**src/rtl/dmem_arbiter.sv**
```systemverilog
// Two-requester arbiter for the single data-memory port: fixed priority to the
// CPU with a starvation guard for the debug/loader port, registered read return.
module dmem_arbiter #(
  parameter int ADDR_W   = 32,
  parameter int DATA_W   = 32,
  parameter int MAX_WAIT = 4,
  parameter int CNT_W    = 16
) (
  input  logic              clk,
  input  logic              rst,
  input  logic              req0,
  input  logic              we0,
  input  logic [ADDR_W-1:0] addr0,
  input  logic [DATA_W-1:0] wdata0,
  output logic              gnt0,
  output logic              rvalid0,
  input  logic              req1,
  input  logic              we1,
  input  logic [ADDR_W-1:0] addr1,
  input  logic [DATA_W-1:0] wdata1,
  output logic              gnt1,
  output logic              rvalid1,
  output logic [DATA_W-1:0] rdata,
  output logic [ADDR_W-1:0] mem_addr,
  output logic              mem_wen,
  output logic [DATA_W-1:0] mem_wdata,
  input  logic [DATA_W-1:0] mem_rdata,
  output logic [CNT_W-1:0]  contention_cnt
);

  localparam int WAIT_W = 8;

  logic [WAIT_W-1:0] wait_q, wait_d;
  logic              rvalid0_q, rvalid0_d;
  logic              rvalid1_q, rvalid1_d;
  logic [DATA_W-1:0] rdata_q, rdata_d;
  logic [CNT_W-1:0]  cnt_q, cnt_d;
  logic              force1;

  // Port 1 wins only when it has been starved for MAX_WAIT cycles.
  assign force1 = (wait_q == WAIT_W'(MAX_WAIT));
  assign gnt1   = ~rst & req1 & (~req0 | force1);
  assign gnt0   = ~rst & req0 & ~(req1 & force1);

  always_comb begin
    mem_addr  = '0;
    mem_wdata = '0;
    mem_wen   = 1'b0;
    if (!rst) begin
      mem_addr  = gnt1 ? addr1  : addr0;
      mem_wdata = gnt1 ? wdata1 : wdata0;
      mem_wen   = (gnt0 & we0) | (gnt1 & we1);
    end
  end

  always_comb begin
    wait_d = wait_q;
    if (!req1 || gnt1) begin
      wait_d = '0;
    end else if (wait_q < WAIT_W'(MAX_WAIT)) begin
      wait_d = wait_q + WAIT_W'(1);
    end
  end

  always_comb begin
    rvalid0_d = gnt0 & ~we0;
    rvalid1_d = gnt1 & ~we1;
    rdata_d   = (rvalid0_d | rvalid1_d) ? mem_rdata : rdata_q;
    cnt_d     = cnt_q;
    if (req0 && req1 && (cnt_q != {CNT_W{1'b1}})) begin
      cnt_d = cnt_q + CNT_W'(1);
    end
  end

  always_ff @(posedge clk or posedge rst) begin
    if (rst) begin
      wait_q    <= '0;
      rvalid0_q <= 1'b0;
      rvalid1_q <= 1'b0;
      rdata_q   <= '0;
      cnt_q     <= '0;
    end else begin
      wait_q    <= wait_d;
      rvalid0_q <= rvalid0_d;
      rvalid1_q <= rvalid1_d;
      rdata_q   <= rdata_d;
      cnt_q     <= cnt_d;
    end
  end

  assign rvalid0        = rvalid0_q;
  assign rvalid1        = rvalid1_q;
  assign rdata          = rdata_q;
  assign contention_cnt = cnt_q;

endmodule

```
**config.mk**
```make
export PLATFORM = asap7
export DESIGN_NAME = dmem_arbiter
export DESIGN_NICKNAME = d
export VERILOG_FILES = /design/src/rtl/dmem_arbiter.sv
export SDC_FILE = /design/constraint.sdc
export NUM_CORES = 1
export LEC_CHECK = 0
export BUFFER_PORTS_ARGS = -buffer_cell BUFx4_ASAP7_75t_R
export CAP_MARGIN = 0
export CORE_MARGIN = 1
export CORE_UTILIZATION = 40
export CORNER = TC
export DETAILED_ROUTE_END_ITERATION = 10
export GPL_ROUTABILITY_DRIVEN = 1
export PLACE_DENSITY = 0.82
export SLEW_MARGIN = 10
export SYNTH_ARGS = -nofsm -noshare
export SYNTH_HDL_FRONTEND = slang
export SYNTH_SLANG_ARGS = --single-unit
```
**constraint.sdc**
```tcl
# times in ps, capacitances in fF
create_clock -name clk -period 387 [get_ports clk]
set_clock_uncertainty 20 [all_clocks]
set_input_delay 96.75 -clock clk [delete_from_list [all_inputs] [get_ports clk]]
set_output_delay 96.75 -clock clk [all_outputs]
set_load 2 [all_outputs]
```
Yosys cells after proc, flatten, opt, wreduce, memory -nomap -nowiden. Index checks and enable logic that the tools add are counted. Widths: inputs -> output; s select.

Eq/ne operators: 2. $add $sub $neg: 2. Div/mod/pow operators: 0. Order comparisons: 1. Shift-type cells: 0. Bitwise operators: 17. Reduce and logical (&&, ||, !) cells: 5. Multiplexer cells: 7. $mul: 0.

Operators by type and width (number): $mux 32 (4); $add 16x1->16 const B (1); $mux 8 (2); $ne 16x16->1 const B (1); $and 1x1->1 (9); $add 8x1->8 const B (1); $eq 8x3->1 const B (1); $lt 8x3->1 const B (1); $not 1->1 (5); $or 1x1->1 (3); $logic_and 1x1->1 (2); $reduce_bool 2->1 (1); $logic_not 1->1 (1); $logic_or 1x1->1 (1); $mux 1 (1).

Bits of input ports: 166. Bits in writable memories: 0. Latch bits: 0. Bits in registers: 58. Memories: 0. Memory bits (read-only): 0.

Longest topological paths before layout.
Depth after elaboration: 7. Depth in mapped cells: 7. Depth with buffers taken out: 5.

Worst setup path before layout. No wires, ideal clock.

Path type: input port to output port. From: in rst. To: out mem_addr[22]. Data required time: 270.2 ps. Buffers on the path: 1. Arrival: 315.1 ps. Stages on the path: 4. Setup slack: -44.9 ps. Cells stage by stage: INVx1 BUFx2 OA211x2 AO21x2.

Word-level cells in the longest chain between the ends: 5.

RTL lines: start, declared (line 10) `input logic rst,`; $not 1->1 (line 42) `assign gnt1 = ~rst & req1 & (~req0 | force1);`; $and 1x1->1 (2 in series) (line 42); $mux 32 (line 50) `mem_addr = gnt1 ? addr1 : addr0;`; $mux 32 * (line 49) `if (!rst) begin`; end, declared (line 24) `output logic [ADDR_W-1:0] mem_addr,`.

Every way passes the cells marked *; elsewhere a longest branch is shown, timed or not.

Worst setup path after layout.
From: reg wait_q[3]. To: out mem_wdata[23].

Word-level cells in the longest chain between the ends: 5.

RTL lines: start, declared (line 33) `logic [WAIT_W-1:0] wait_q, wait_d;`; start signal, assigned (line 83) `wait_q <= wait_d;`; $eq 8x3->1 (line 41) `assign force1 = (wait_q == WAIT_W'(MAX_WAIT));`; $or 1x1->1 (line 42); $and 1x1->1 (line 42); $mux 32 (line 51) `mem_wdata = gnt1 ? wdata1 : wdata0;`; $mux 32 (line 49); end, declared (line 26) `output logic [DATA_W-1:0] mem_wdata,`.

Every way passes these cells.

==> key figures <==
Timing
  • Final setup vio count: 67
  • Worst Tran Pin Value: 175 ps
  • Max transition margin: 45.4%
  • Hold Violations, Final: 0
  • Achievable frequency: 2090 MHz
  • Fin Hold WS: 38.7 ps
  • Max-slew violation count: 0
  • Post-route setup TNS: -5526 ps
  • Setup slack after layout: -91.9 ps
  • Post-route minimum period: 479 ps
  • Ratio of final minimum period to clock period: 124%
  • RSZ-0062 raised after global routing: true

GRT
  • M4 Usage GRT: 8.05%
  • Largest net degree at the start of global routing: 59
  • First-pass GRT wire length: 2840 um
  • Gr busiest metal: M2
  • Gr ovfl total: 0
  • Global Route M3 Usage: 20.5%
  • GR Util All Layers: 11.7%
  • Number of global-route vias before repair: 5284
  • M2 usage: 24.1%

Final layout
  • Layout Cells excl Fill: 850
  • Footprint of the multi-input gates: 26.7 um2
  • Post-route cell area: 93.3 um2
  • P&R area growth vs syn: 70.8%
  • Filler cell count: 653
  • Final Net Count: 927
  • ANT cells: 0
  • Share of post-route cells with drive strength above 1: 59.9%
  • Storage element area: 22.0 um2

Power
  • Combinational Power Share: 45.5%
  • Pint: 460 uW
  • Pwr dens: 7130 nW/um2
  • Sw power: 206 uW
  • Leak Pwr: 0.0878 uW
  • VDD IR max: 2.87 mV
  • Sequential Power Share: 30.4%
  • Clock Power Share: 24.1%
  • Sw Share: 30.9%

Routing
  • First DRT Iteration DRCs: 134
  • Pre-antenna DRT Iters: 4
  • DRC errors left: 0
  • Via density: 6.64
  • Final WL: 1870 um
  • Routed len/inst: 2.20 um
  • Vias: 5646
  • Number of antenna-violating nets in the routed design: 0

Yosys
  • Unique cell type count in the Yosys netlist: 29
  • Post-synthesis compound-gate area fraction: 33.1%
  • Post-synthesis simple-gate area fraction: 12.3%
  • Register area share after synthesis: 40.3%
  • Yosys Warn Count: 1
  • Synthesized flop and latch total: 58
  • Ys flop type: DFFASRHQNx1
  • Largest family of logic cells by synthesized area: compound AO/OA/AOI/OAI gates
  • Post-Syn Instances: 414
  • Xor/xnor cell area share of the yosys netlist: 3.23%
  • Cell Area, Synth: 54.6 um2
  • Asr flop ratio synth: 100%
  • Avg Synthesized Cell Area: 0.132 um2
  • Area share of fa/ha/maj cells after synthesis: 0%

Setup path
  • Worst Path Arrival: 362 ps
  • Critical path capture point type: output port
  • Critical Path Source Type: register
  • Worst-path maximum fanout: 12
  • Worst setup path category: reg -> out
  • WP data required: 270 ps
  • Setup slack, reg-to-reg: 21 ps
  • Worst R2R Start: wait_q[3]
  • Worst Reg-to-Reg Cells: 8
  • Worst r2r dst: rdata[14]

Outcome
  • Status: finished with violations
  • Violated checks: negative setup slack

Clock tree
  • Worst-Skew Late Latency: 61 ps
  • Num CTS Buffers: 9
  • # clock sinks: 58
  • H-tree depth: 3
  • Clock buffer depth: 2
  • Hold_buf cts: 0
  • Root buffer cell: BUFx4
  • Clock transition at path regs: 20 ps
  • CTS tree: done

Floorplan
  • Die area: 187 um2
  • Initial core utilization: 41.5%
  • Cell row count: 42
  • Ports: 283
  • Die extent in y: 13.7 um
  • Die Wd: 13.7 um
  • Core ar.: 132 um2

Placed design
  • GP Congestion: 0.600
  • Hpwl dp: 1450 um
  • DP Cell Count: 824
  • IO Port Bufs: 282
  • Placed Area: 88.0 um2

Min path
  • Hold path cells: 1
  • HP Class: reg -> reg
  • Endpoint, Worst Hold: contention_cnt[15]
  • Hold_sp: contention_cnt[15]

Job
  • Max cap viols: 0
[cell families (layout without fill, tap and decap cells)]
family                    Yosys count  count (layout)
buffers and inverters              98             393
and+or+nand+nor                    72              72
other                               1              58
xor gates and xnor gates           11              11
DFF                                58              58
AOI/OAI and AO/OA                 174             174
[cell usage after synthesis, types with 2 or more instances]
| cell | count | area share, % |
|---|---|---|
| NOR3x1 | 2 | 0.59 |
| AND2x2 | 4 | 0.64 |
| BUFx6f | 6 | 1.6 |
| AO21x1 | 60 | 9.6 |
| XNOR2x2 | 10 | 2.9 |
| INVx1 | 60 | 4.8 |
| DFFASRHQNx1 | 58 | 40 |
| OA21x2 | 2 | 0.37 |
| BUFx3 | 10 | 1.6 |
| OAI21x1 | 7 | 1.5 |
| OR3x1 | 8 | 1.3 |
| AND3x1 | 34 | 5.4 |
| OA211x2 | 65 | 14 |
| BUFx2 | 21 | 2.8 |
| NOR2x1 | 7 | 1.1 |
| OR5x1 | 2 | 0.43 |
| NAND2x1 | 3 | 0.48 |
| OR4x1 | 8 | 1.5 |
| AO21x2 | 37 | 6.9 |
[power groups by stage]
stage / clock, uW / sequential [uW] / combinational (uW)
after floorplan: 0 / 202 / 155
after global placement: 0 / 205 / 288
after detailed placement: 0 / 206 / 291
after CTS: 161 / 202 / 296
after global routing: 168 / 204 / 315
final: 161 / 202 / 303
[sequential cells by signal (all words and copies together), names as in the netlist]
register and flops:
contention_cnt 16, rvalid1 1, rdata 32, wait_q 8
rvalid0 1
[worst max path at each step]
stage          slack (ps)  depth (start not counted)      start            end
5_1_grt              -105                          7  wait_q[3]  mem_wdata[23]
3_3_place_gp          -16                          7  wait_q[5]   mem_addr[21]
6_report              -92                          7  wait_q[3]  mem_wdata[23]
4_1_cts               -87                          7  wait_q[5]   mem_addr[25]
2_1_floorplan          -3                          7  wait_q[3]   mem_addr[22]
3_5_place_dp          -19                          7  wait_q[3]   mem_addr[13]
[placed cells by master, fill, tap and decap left out, types with 4 or more instances in the layout]
master       Yosys  routed
AND2x2           4       4
AND3x1          34      34
AO21x1          60      60
AO21x2          37      37
BUFx10           0       4
BUFx3           10      20
BUFx4            0     250
BUFx4f           1      10
BUFx6f           6      41
DFFASRHQNx1     58      58
INVx1           60      58
NOR2x1           7       7
OA211x2         65      65
OAI21x1          7       7
OR3x1            8       8
OR4x1            8       8
TIEHIx1          1      58
XNOR2x2         10      10
[area by class of cell]
cell class	count	area share [%]
tie cells	58	2.72
multi-input cells	257	28.7
clock inverters	2	0.156
clock buffers	14	2.05
inverters	60	2.86
well taps	84	2.63
repair buffers	317	37.4
flip-flops and latches	58	23.6
[metrics by stage]
stage                     total power (uW)  util (%)  setup slack, ps
after floorplan                        358         -            -2.80
after global placement                 492      66.8            -16.2
after detailed placement               497      66.8            -18.9
after CTS                              659      69.6            -86.6
after global routing                   686      70.9             -105
final                                  665      70.9            -91.9
[critical path, cell delays in order, from the launching register on]
cell and delay [ps]:
DFFASRHQNx1 65, AND5x2 46, AND4x2 44, NOR2x2 25
BUFx3 35, OA211x2 34, AO21x1 22, BUFx4 27
[per-layer routing]
metal / share of wire (%) / up-vias / wire, um
M3: 43 / 538 / 812
M7: 0 / - / 0
M4: 16 / 127 / 308
M1: - / 2094 / -
M2: 33 / 2887 / 613
M6: 0 / 0 / 0
M5: 7.2 / 0 / 134
[timing repair]
action,4_1_cts,5_1_grt
endpoints found under the setup margin,67,76
setup buffers,5,2
endpoints found under the hold margin,0,0
gates resized for setup,20,61
pin swaps,10,1
gates cloned,3,2
Power figures use the tool's default switching activity.
